### src/rtl/fetch_pkg.sv
// Shared types and constants for the fetch front end.
package fetch_pkg;

    localparam logic [31:0] EBREAK_INSTR = 32'h0010_0073;

    typedef enum logic [1:0] {
        BOOT   = 2'd0,
        FETCH  = 2'd1,
        HALTED = 2'd2
    } fetch_state_t;

    typedef struct packed {
        logic [31:0] instr;
        logic [31:0] pc;
    } fq_entry_t;

endpackage

### src/rtl/fetch_queue.sv
// Synchronous FIFO of fetched {instr, pc} entries with flush.
// A push into a full queue is accepted when a pop happens in the same cycle.
module fetch_queue
    import fetch_pkg::*;
#(
    parameter int DEPTH = 4
) (
    input  logic                     clock,
    input  logic                     reset,
    input  logic                     push,
    input  fq_entry_t                push_data,
    input  logic                     pop,
    input  logic                     flush,
    output fq_entry_t                head,
    output logic                     full,
    output logic                     empty,
    output logic [$clog2(DEPTH):0]   count
);

    localparam int PW = $clog2(DEPTH);

    fq_entry_t       store [DEPTH];
    logic [PW-1:0]   wr_ptr;
    logic [PW-1:0]   rd_ptr;
    logic            do_pop;
    logic            do_push;

    assign empty   = (count == '0);
    assign full    = (count == (PW+1)'(DEPTH));
    assign do_pop  = pop && !empty;
    assign do_push = push && (!full || do_pop);
    assign head    = store[rd_ptr];

    // Entry storage; contents are only observed while count is non-zero.
    always_ff @(posedge clock) begin
        if (do_push && !flush)
            store[wr_ptr] <= push_data;
    end

    // Pointers wrap naturally at DEPTH; count separates full from empty.
    always_ff @(posedge clock or negedge reset) begin
        if (!reset) begin
            wr_ptr <= '0;
            rd_ptr <= '0;
            count  <= '0;
        end else if (flush) begin
            wr_ptr <= '0;
            rd_ptr <= '0;
            count  <= '0;
        end else begin
            if (do_push) wr_ptr <= wr_ptr + 1'b1;
            if (do_pop)  rd_ptr <= rd_ptr + 1'b1;
            case ({do_push, do_pop})
                2'b10:   count <= count + 1'b1;
                2'b01:   count <= count - 1'b1;
                default: count <= count;
            endcase
        end
    end

endmodule

### src/rtl/fetch_unit.sv
// PC generation, fetch FSM and redirect handling feeding a small fetch queue.
// Optional macro FETCH_PERF_EN adds saturating perf_fetched / perf_stall counters.
module fetch_unit
    import fetch_pkg::*;
#(
    parameter logic [31:0] RESET_PC = 32'h0000_0000,
    parameter int          FQ_DEPTH = 4
) (
    input  logic        clock,
    input  logic        reset,
    input  logic        redirect_valid,
    input  logic [31:0] redirect_pc,
    output logic [31:0] imem_addr,
    input  logic [31:0] imem_instr,
    output logic        out_valid,
    output logic [31:0] out_instr,
    output logic [31:0] out_pc,
    input  logic        out_ready,
    output logic        halted
`ifdef FETCH_PERF_EN
    ,
    output logic [31:0] perf_fetched,
    output logic [31:0] perf_stall
`endif
);

    localparam int CW = $clog2(FQ_DEPTH) + 1;

    fetch_state_t    state;
    fetch_state_t    state_next;
    logic [31:0]     pc;
    logic [31:0]     pc_next;
    logic            enq;
    logic            flush;
    logic            take_redirect;
    logic            deq;
    logic            space;
    logic            is_ebreak;
    fq_entry_t       fq_head;
    fq_entry_t       last_head;
    logic            fq_full;
    logic            fq_empty;
    logic [CW-1:0]   fq_count;

    assign take_redirect = redirect_valid && (state != BOOT);
    assign deq           = out_valid && out_ready;
    assign space         = !fq_full || deq;
    assign is_ebreak     = (imem_instr == EBREAK_INSTR);

    // State register; BOOT covers the cycle where memory data is not yet valid.
    always_ff @(posedge clock or negedge reset) begin
        if (!reset) state <= BOOT;
        else        state <= state_next;
    end

    // Next-state: redirect wins, EBREAK parks the FSM once it is enqueued.
    always_comb begin
        state_next = state;
        case (state)
            BOOT:    state_next = FETCH;
            FETCH:   if (take_redirect)        state_next = FETCH;
                     else if (enq && is_ebreak) state_next = HALTED;
            HALTED:  if (take_redirect)        state_next = FETCH;
            default: state_next = BOOT;
        endcase
    end

    // Datapath controls: enqueue, flush and the next PC.
    always_comb begin
        enq     = 1'b0;
        flush   = 1'b0;
        pc_next = pc;
        if (take_redirect) begin
            flush   = 1'b1;
            pc_next = redirect_pc & 32'hFFFF_FFFC;
        end else if (state == FETCH && space) begin
            enq = 1'b1;
            if (!is_ebreak) pc_next = pc + 32'd4;
        end
    end

    // PC register.
    always_ff @(posedge clock or negedge reset) begin
        if (!reset) pc <= RESET_PC;
        else        pc <= pc_next;
    end

    fetch_queue #(.DEPTH(FQ_DEPTH)) u_queue (
        .clock     (clock),
        .reset     (reset),
        .push      (enq),
        .push_data ('{instr: imem_instr, pc: pc}),
        .pop       (deq),
        .flush     (flush),
        .head      (fq_head),
        .full      (fq_full),
        .empty     (fq_empty),
        .count     (fq_count)
    );

    // Remember the most recent head so outputs hold steady while the queue is empty.
    always_ff @(posedge clock or negedge reset) begin
        if (!reset)         last_head <= '0;
        else if (!fq_empty) last_head <= fq_head;
    end

    assign imem_addr = pc;
    assign out_valid = (fq_count != '0);
    assign out_instr = out_valid ? fq_head.instr : last_head.instr;
    assign out_pc    = out_valid ? fq_head.pc    : last_head.pc;
    assign halted    = (state == HALTED);

`ifdef FETCH_PERF_EN
    // Saturating event counters for fetched entries and full-queue stalls.
    always_ff @(posedge clock or negedge reset) begin
        if (!reset) begin
            perf_fetched <= '0;
            perf_stall   <= '0;
        end else begin
            if (enq && perf_fetched != 32'hFFFF_FFFF)
                perf_fetched <= perf_fetched + 32'd1;
            if (state == FETCH && !space && perf_stall != 32'hFFFF_FFFF)
                perf_stall <= perf_stall + 32'd1;
        end
    end
`endif

endmodule

### config.mk
export PLATFORM = ihp-sg13g2
export DESIGN_NAME = fetch_unit
export DESIGN_NICKNAME = d
export VERILOG_FILES = /design/src/rtl/fetch_pkg.sv /design/src/rtl/fetch_queue.sv /design/src/rtl/fetch_unit.sv
export SDC_FILE = /design/constraint.sdc
export NUM_CORES = 1
export LEC_CHECK = 0
export CAP_MARGIN = 20
export CORE_MARGIN = 20
export CORE_UTILIZATION = 35
export DETAILED_ROUTE_END_ITERATION = 8
export DONT_BUFFER_PORTS = 1
export GPL_TIMING_DRIVEN = 0
export PLACE_DENSITY = 0.51
export RECOVER_POWER = 100
export SYNTH_ARGS = -nofsm -noshare
export SYNTH_HDL_FRONTEND = slang
export SYNTH_SLANG_ARGS = --single-unit
### constraint.sdc
create_clock -name clock -period 2.1 [get_ports clock]
set_input_delay 0.105 -clock clock [delete_from_list [all_inputs] [get_ports clock]]
set_output_delay 0.105 -clock clock [all_outputs]
set_load 0.005 [all_outputs]
==> results_dict.tcl, run 1 <==
set metrics [dict create \
    peakVddDrop_mv 8.220 \
    seqPwrFrac 0.563 \
    syn_area_um2 29570 \
    coreArea_um2 83430 \
    power.leakage_uw 3.280 \
    synth_compound_gate_area_share 0.01858 \
    grt_usage 0.08048 \
    crit_slowest_cell "and4_1" \
    worst_setup_path_start_kind "register" \
    start_util 0.3545 \
    grt_max_degree 90 \
    dr.pass1.iters 5 \
    crit_buf_inv 6 \
    post_drt_wl_per_cell_um 41.94 \
    rsz0062_at_grt "false" \
    num_vias 10000 \
    switching_share 0.1964 \
    grt_pass1_wl_um 95900 \
    slew_violations 0 \
    synth_mux_area_frac 0.2676 \
    netlist_instances 1144 \
    fp.dieArea_um2 109300 \
    die_y_um 330.7 \
    p_switching_uw 4781 \
    cts_tree "done" \
    synth-seq-cells 349 \
    maxSlewHeadroom 0.8473 \
    cap_violations 0 \
    internal-power_uw 19560 \
    worstPathMaxFanout 8 \
    fmax_ghz 0.5146 \
    die_w_um 330.7 \
    antenna_found_initial 1 \
    crit_type "reg2reg" \
    clockPowerShare 0.249 \
    period_needed_ns 1.943 \
    worst-endpoint-arrival_ns 2.09 \
    finalNetCount 1661 \
    synth-xor-area-share 0.002454 \
    detail_route.vias_per_cell 6.266 \
    cts_sinks 349 \
    finalHoldViolCount 41 \
    port_buffers 0 \
    layout_commonest_cell "dfrbpq_1" \
    wl_um 66930 \
    num_rows 76 \
    skew_ns 0.006460 \
    drv_fanout 0 \
    power_uw 24350 \
    clk_latency_ns 0.28 \
    setup_tns_ns 0 \
    yosysWarnings 1 \
    combinationalPowerShare 0.187 \
    critPathTopFamily "buffers and inverters" \
    fillers 4755 \
    crit_required_ns 2.25 \
    postCtsSetupBuffers 0 \
    holdWs_ns -0.04202 \
    fin_area_um2 35220 \
    p_per_area_nw_per_um2 691.2 \
    ioPinCount 166 \
    multi_input_area_um2 10700 \
    synthSimpleGateAreaFrac 0.07332 \
    grt_pass1_vias 11215 \
    max_stage_delay_ns 0.23 \
    numCtsBuffers 53 \
    ff_latch_area_um2 17100 \
    ys_types 36 \
    synth_comb_area_leader "multiplexers" \
    path_cells "buf_4 -> buf_1 -> and4_1 -> and3_1 -> buf_8 -> buf_2 -> nand4_1 -> buf_4 -> buf_1 -> o21ai_1 -> nand4_1" \
    layout.cells.non_filler 1596 \
    crit_path_end_kind "register" \
    cts_max_level 3 \
    finalSetupViolCount 0 \
    root_buffer "buf_16" \
    clk_pin_slew_ns 0.03 \
    drive_above_1_share 0.07456 \
    ys_seq_area_frac 0.5782 \
    dp_cells 1472 \
    overflow 0 \
    clock_path_buffers 3 \
    drtAntennaViolNets 0 \
    hp-class "in2async" \
    insertedDiodeCount 0 \
    rrSetupSlack_ns 0.16 \
    final_cell_mix "dfrbpq_1 (348), mux2_1 (306), tiehi (248)" \
    finalCritPeriodShare 0.9254 \
    placed_cell_area_um2 31950 \
    drt_iter0_markers 369 \
    gp_congestion 0.5083 \
    tightest_slew_ns 0.3829 \
    status "finished, violations left" \
    drc 0 \
    violations "hold timing" \
    post-dp-hpwl_um 48610 \
    avgSynthCellArea_um2 25.85 \
    nWellTaps 0 \
    syn_to_final_growth_pct 19.11 \
]
==> layer usage <==
metal | wire length (um) | global-route usage
Metal5 | 58 | 0
Metal4 | 757 | 0.0006634
Metal3 | 31210 | 0.1368
Metal2 | 34910 | 0.1893
==> through the flow <==
| step | setup slack [ns] | utilization |
|---|---|---|
| after detailed placement | -0.04039 | 0.3830 |
| after CTS | 0.03478 | 0.4270 |
| after global routing | 0.01275 | 0.4222 |
| after floorplan | 0.8763 | - |
| after global placement | 0.4148 | 0.3762 |
| final | 0.1566 | 0.4222 |
==> logic make-up after synthesis <==
logic type      Yosys count
simple gates            231
mux                     368
buf+inv                 131
xor+xnor                  5
compound gates           58
flops                   349
other cells               2
==> timing repair <==
action / 4_1_cts / 5_1_grt
gates cloned: 0 / 0
hold buffers: 64 / 0
endpoints found under the hold margin: 172 / 0
setup endpoints to repair: 56 / 26
pin swaps: 1 / 1
resized for setup: 9 / 8
==> flip-flops by register name (all words and copies together), names as in the netlist <==
name,count
u_queue.wr_ptr,2
u_queue.count,3
u_queue.store,248
state,2
imem_addr,30
u_queue.rd_ptr,2
last_head,62
==> worst paths after layout <==
check / from / end / depth (start not counted)
max: imem_addr[3] / imem_addr[26] / 11
min: reset / last_head[43] / 0
max reg2reg: imem_addr[3] / imem_addr[26] / 11
min reg2reg: u_queue.store[3][18] / u_queue.store[3][18] / 2
max in group asynchronous: reset / last_head[34] / 2
min in group clock: out_ready / u_queue.rd_ptr[1] / 4
==> synthesized netlist by cell type, drive strengths merged <==
cell type	count	area [um2]
buf	118	1684
mux4	62	2362
a21o	1	12.70
nor4	8	87.09
a22oi	8	86.79
and3	5	63.50
nor2	27	199.6
nand4	21	228.6
nand3b	1	12.70
and2	28	254.0
nand3	52	471.7
inv	13	70.76
xor2	3	43.55
mux2	306	5552
nor2b	7	63.50
a221oi	1	14.52
nand2	42	308.4
tiehi	1	7.258
a21oi	9	81.65
nor3	18	170.6
or4	14	203.2
dfrbpq	349	17100
and4	5	74.39
o21ai	39	353.8
tielo	1	7.258
or3	1	12.70
nand2b	2	18.14
xnor2	2	29.03
==> power groups by stage <==
stage                     registers (uW)  logic [uW]  clock network [uW]
after floorplan                    13400        3610                   0
after global placement             13700        4510                   0
after detailed placement           13800        4640                   0
after CTS                          13700        4770                6130
after global routing               13900        5030                6390
final                              13700        4560                6070
==> area by class of cell <==
type,instances,share of cell area
flip-flops and latches,349,0.4855
multi-input cells,662,0.3039
clock buffers,58,0.07408
tie cells,252,0.05193
repair buffers,144,0.04719
plain buffers,118,0.03544
inverters,13,0.002009
Power figures use the tool's default switching activity.
==> run 2, diff against run 1 <==
- BUFFER_PORTS_ARGS: not set -> -buffer_cell sg13g2_buf_1
- DONT_BUFFER_PORTS: 1 -> not set
- PLACE_DENSITY: 0.51 -> 0.53
==> run 2 against run 1 <==
  * The flow now finishes without violations
  * Cell count rose by 7.4%
  * Critical path depth unchanged
  * Sequential power about the same
  * Fmax is 0.52% lower
  * Register-to-register slack about the same
  * Sequential share of layout area is 0.49 points lower
  * Critical path type unchanged
  * Highest routed layer is now Metal4
==> results_dict.tcl, run 2 (synthesis gave the netlist of run 1 again) <==
set metrics [dict create \
    detail_route.vias_per_cell 6.102 \
    finalNetCount 1779 \
    post-dp-hpwl_um 51100 \
    power_uw 24690 \
    p_per_area_nw_per_um2 693.9 \
    die_w_um 330.7 \
    wl_um 66650 \
    die_y_um 330.7 \
    grt_pass1_wl_um 95280 \
    numCtsBuffers 53 \
    grt_usage 0.07933 \
    worstPathMaxFanout 8 \
    clock_path_buffers 3 \
    drc 0 \
    setup_tns_ns 0 \
    busiest_layer "Metal2" \
    syn_to_final_growth_pct 20.30 \
    drtAntennaViolNets 0 \
    tightest_slew_ns 0.4559 \
    cap_violations 0 \
    period_needed_ns 1.953 \
    gp_congestion 0.5111 \
    worst_setup_path_start_kind "register" \
    finalSetupViolCount 0 \
    drt_iter0_markers 467 \
    hp-class "in2reg" \
    crit_required_ns 2.25 \
    top_register "u_queue.store" \
    maxSlewHeadroom 0.8182 \
    antenna_found_initial 0 \
    grtUsagemetal2 0.1862 \
    layout_commonest_cell "dfrbpq_1" \
    skew_ns 0.005485 \
    insertedDiodeCount 0 \
    drv_fanout 0 \
    grtUsagemetal3 0.1344 \
    crit_path_end_kind "register" \
    nWellTaps 0 \
    peakVddDrop_mv 8.233 \
    power.leakage_uw 3.240 \
    drive_above_1_share 0.06943 \
    grt_pass1_vias 11566 \
    cts_tree "done" \
    post_drt_wl_per_cell_um 38.89 \
    rsz0062_at_grt "false" \
    fmax_ghz 0.5119 \
    coreArea_um2 83430 \
    port_buffers 157 \
    clk_latency_ns 0.28 \
    gr-usage-metal4 0.001717 \
    start_util 0.3545 \
    finalCritPeriodShare 0.9302 \
    finalHoldViolCount 0 \
    overflow 0 \
    final_cell_mix "dfrbpq_1 (349), buf_1 (314), mux2_1 (306)" \
    largest_reg_flops 248 \
    cts_max_level 3 \
    status "completed" \
    num_rows 76 \
    worst-endpoint-arrival_ns 2.10 \
    clk_pin_slew_ns 0.03 \
    root_buffer "buf_16" \
    ioPinCount 166 \
    num_vias 10459 \
    dr.pass1.iters 4 \
    grt_max_degree 9 \
    fp.dieArea_um2 109300 \
    slew_violations 0 \
    cts_sinks 349 \
    crit_type "reg2reg" \
]
-- run 2: cell type report --
cell class | count | area [um2]
Timing Repair Buffer | 262 | 2027
Inverter | 13 | 70.76
Multi-Input combinational cell | 662 | 10700
Clock buffer | 58 | 2609
Sequential cell | 349 | 17100
Buffer | 118 | 1237
Tie cell | 252 | 1829
Fill cell | 4821 | 47850
-- run 2: per-stage QoR --
stage | cell area (um2) | hold WS [ns] | std cells | utilization | setup WS (ns)
after floorplan | 31390 | 0.2020 | 1394 | - | 0.8763
after global placement | 32520 | 0.2774 | 1551 | 0.3899 | -1.195
after detailed placement | 33220 | 0.2865 | 1647 | 0.3982 | -0.03421
after CTS | 35990 | 0.003142 | 1714 | 0.4314 | 0.01768
after global routing | 35570 | 0.008535 | 1714 | 0.4264 | 0.0008062
final | 35570 | 0.05212 | 1714 | 0.4264 | 0.1465
-- run 2: worst paths after layout --
check                                     startpoint  slack (ns)                    to  depth (start not counted)
worst max-delay path                    imem_addr[2]        0.15         imem_addr[25]                         11
worst min-delay path                  redirect_pc[3]        0.05          imem_addr[3]                          3
worst max register to register          imem_addr[2]        0.15         imem_addr[25]                         11
worst min register to register  u_queue.store[3][24]        0.29  u_queue.store[3][24]                          2
max in group asynchronous                      reset        0.91         last_head[10]                          5
min in group asynchronous                      reset        0.38         last_head[60]                          2
-- run 2: repair_timing --
item / in CTS / in global routing
setup buffers: 0 / 0
pin swaps: 1 / 1
setup endpoints to repair: 59 / 37
hold buffers: 9 / 0
hold endpoints to repair: 9 / 0
gates resized for setup: 9 / 12
-- run 2: worst max-delay path, cell delays in order, from the launching register on --
cell	delay [ns]
dfrbpq_1	0.24
buf_8	0.11
buf_2	0.13
and4_2	0.20
and3_1	0.17
buf_8	0.09
buf_2	0.12
nand4_1	0.20
buf_4	0.14
buf_1	0.17
o21ai_1	0.12
nand4_1	0.12
-- run 2: report_power, final --
part	internal [uW]	switching (uW)
registers	12800	839
clock network	3980	2070
logic	2980	1970
-- run 2: routing by layer --
metal   up-vias  wire length [um]  share of wire
Metal1     5396                 -              -
Metal2     4931             34640           0.52
Metal3      132             31020           0.47
Metal4        0               989          0.015
Metal5        -                 0              0
==> run 3, diff against run 2 <==
- clock period: 2.1 -> 2.35 ns (I/O delays scaled with it)
==> run 3 against run 2 <==
  * Sequential power fell by 11%
  * Sequential cell count is the same
  * Setup slack improved by 0.012 ns
  * Register-to-register slack about the same
  * Clock-buffer cell count is the same
  * Global-route usage is essentially flat
  * Non-clock buffer count is 2 lower
  * Combinational power down 11%
  * Clock power decreased by 11%
  * Critical endpoint unchanged
==> results_dict.tcl, run 3 (synthesis gave the netlist of run 1 again) <==
set metrics [dict create \
    status "completed" \
    multi_input_area_um2 10700 \
    drc 0 \
    start_util 0.3545 \
    crit_type "reg2reg" \
    worstPathMaxFanout 8 \
    fillers 4831 \
    clk_pin_slew_ns 0.03 \
    drv_fanout 0 \
    rsz0062_at_grt "false" \
    grt_max_degree 9 \
    coreArea_um2 83430 \
    p_per_area_nw_per_um2 621.6 \
    wl_um 66570 \
    overflow 0 \
    grt_usage 0.07931 \
    ioPinCount 166 \
    path_cells "buf_1 -> buf_1 -> and4_2 -> and3_1 -> buf_8 -> buf_1 -> nand4_1 -> buf_4 -> buf_1 -> o21ai_1 -> nand4_1" \
    dp_cells 1647 \
    tightest_slew_ns 0.3715 \
    grt_pass1_vias 11559 \
    post_drt_wl_per_cell_um 38.88 \
    fp.dieArea_um2 109300 \
    post-dp-hpwl_um 51100 \
    maxSlewHeadroom 0.8518 \
    cap_violations 0 \
    drive_above_1_share 0.05724 \
    num_rows 76 \
    antenna_found_initial 0 \
    die_w_um 330.7 \
    period_needed_ns 2.191 \
    clock_path_buffers 3 \
    grt_pass1_wl_um 95240 \
    slew_violations 0 \
    syn_to_final_growth_pct 19.76 \
    cts_max_level 3 \
    skew_ns 0.006084 \
    die_y_um 330.7 \
    cts_sinks 349 \
    finalHoldViolCount 0 \
    worst_setup_path_start_kind "register" \
    largest_reg_flops 248 \
    insertedDiodeCount 0 \
    max_stage_delay_ns 0.24 \
    crit_path_end_kind "register" \
    ff_latch_area_um2 17100 \
    num_vias 10380 \
    postCtsSetupBuffers 0 \
    cts_tree "done" \
    drt_iter0_markers 477 \
    power.leakage_uw 3.245 \
    finalNetCount 1777 \
    worst-endpoint-arrival_ns 2.34 \
    clk_latency_ns 0.28 \
    layout.cells.non_filler 1712 \
    final_cell_mix "dfrbpq_1 (349), buf_1 (333), mux2_1 (306)" \
    fmax_ghz 0.4563 \
    nWellTaps 0 \
    root_buffer "buf_16" \
    gp_congestion 0.5111 \
    dr.pass1.iters 4 \
    postLayoutCoreUtil 0.4245 \
    reg2regPathDepth 11 \
    crit_slowest_cell "and4_2" \
    peakVddDrop_mv 7.288 \
    layout_commonest_cell "dfrbpq_1" \
    top_register "u_queue.store" \
    port_buffers 157 \
    finalSetupViolCount 0 \
    holdPathStages 3 \
    detail_route.vias_per_cell 6.063 \
    numCtsBuffers 53 \
    hp-class "in2reg" \
    finalCritPeriodShare 0.9325 \
    critPathMostFrequentCell "buf_1" \
    crit_required_ns 2.50 \
    drtAntennaViolNets 0 \
]
==> run 3: changes by cell type in the layout (fill, tap and decap cells not counted), sizes merged <==
cell | before | now
buf | 429 | 428
dlygate4sd2 | 0 | 1
dlygate4sd3 | 9 | 7
==> run 3: final cells by class <==
type,count,share of cell area
Multi-Input combinational cell,662,0.3022
Sequential cell,349,0.4828
Tie cell,252,0.05164
Clock buffer,58,0.07367
Timing Repair Buffer,260,0.05538
Inverter,13,0.001998
Buffer,118,0.03238
==> run 3: final timing paths <==
check                      slack, ns                    to            startpoint
setup / recovery                0.16         imem_addr[25]          imem_addr[2]
hold / removal                  0.05         imem_addr[23]       redirect_pc[23]
setup reg to reg                0.16         imem_addr[25]          imem_addr[2]
hold reg to reg                 0.29  u_queue.store[3][16]  u_queue.store[3][16]
max in group asynchronous       1.16         last_head[10]                 reset
min in group asynchronous       0.40         last_head[60]                 reset
==> run 3: power by group <==
group,total [uW],internal [uW],switching (uW)
clock network,5400,3560,1840
registers,12200,11500,752
logic,4390,2630,1750
total,22000,17700,4340
==> run 3: worst max-delay path: cells and delay by family, from the launching register on <==
| family | cells | cell delay [ns] |
|---|---|---|
| buffers and inverters | 6 | 0.94 |
| AO/OA/AOI/OAI | 1 | 0.12 |
| flip-flops | 1 | 0.22 |
| AND/OR/NAND/NOR | 4 | 0.77 |
==> run 3: stage by stage <==
stage	total power (uW)	hold WS (ns)	setup TNS (ns)	setup slack, ns	instance area (um2)
2_1_floorplan	15240	0.2145	0	1.126	31390
3_3_place_gp	16730	0.2774	-89.56	-0.9575	32520
3_5_place_dp	16890	0.2865	0	0.2158	33220
4_1_cts	22340	0.001236	0	0.0008176	35950
5_1_grt	22950	0.02102	0	0.02403	35420
6_report	22010	0.05342	0	0.1585	35420
==> run 3: timing repair <==
item,4_1_cts,5_1_grt
hold buffers,7,0
resized for setup,3,3
endpoints found under the setup margin,15,21
hold endpoints to repair,7,0
==> run 3: routing by layer <==
layer	share of wire	wire, um	up-vias	track usage
Metal5	0.00047	31	-	0
Metal4	0.029	1919	4	0.001717
Metal3	0.46	30890	169	0.1344
Metal2	0.51	33730	4811	0.1860
Metal1	-	-	5396	-
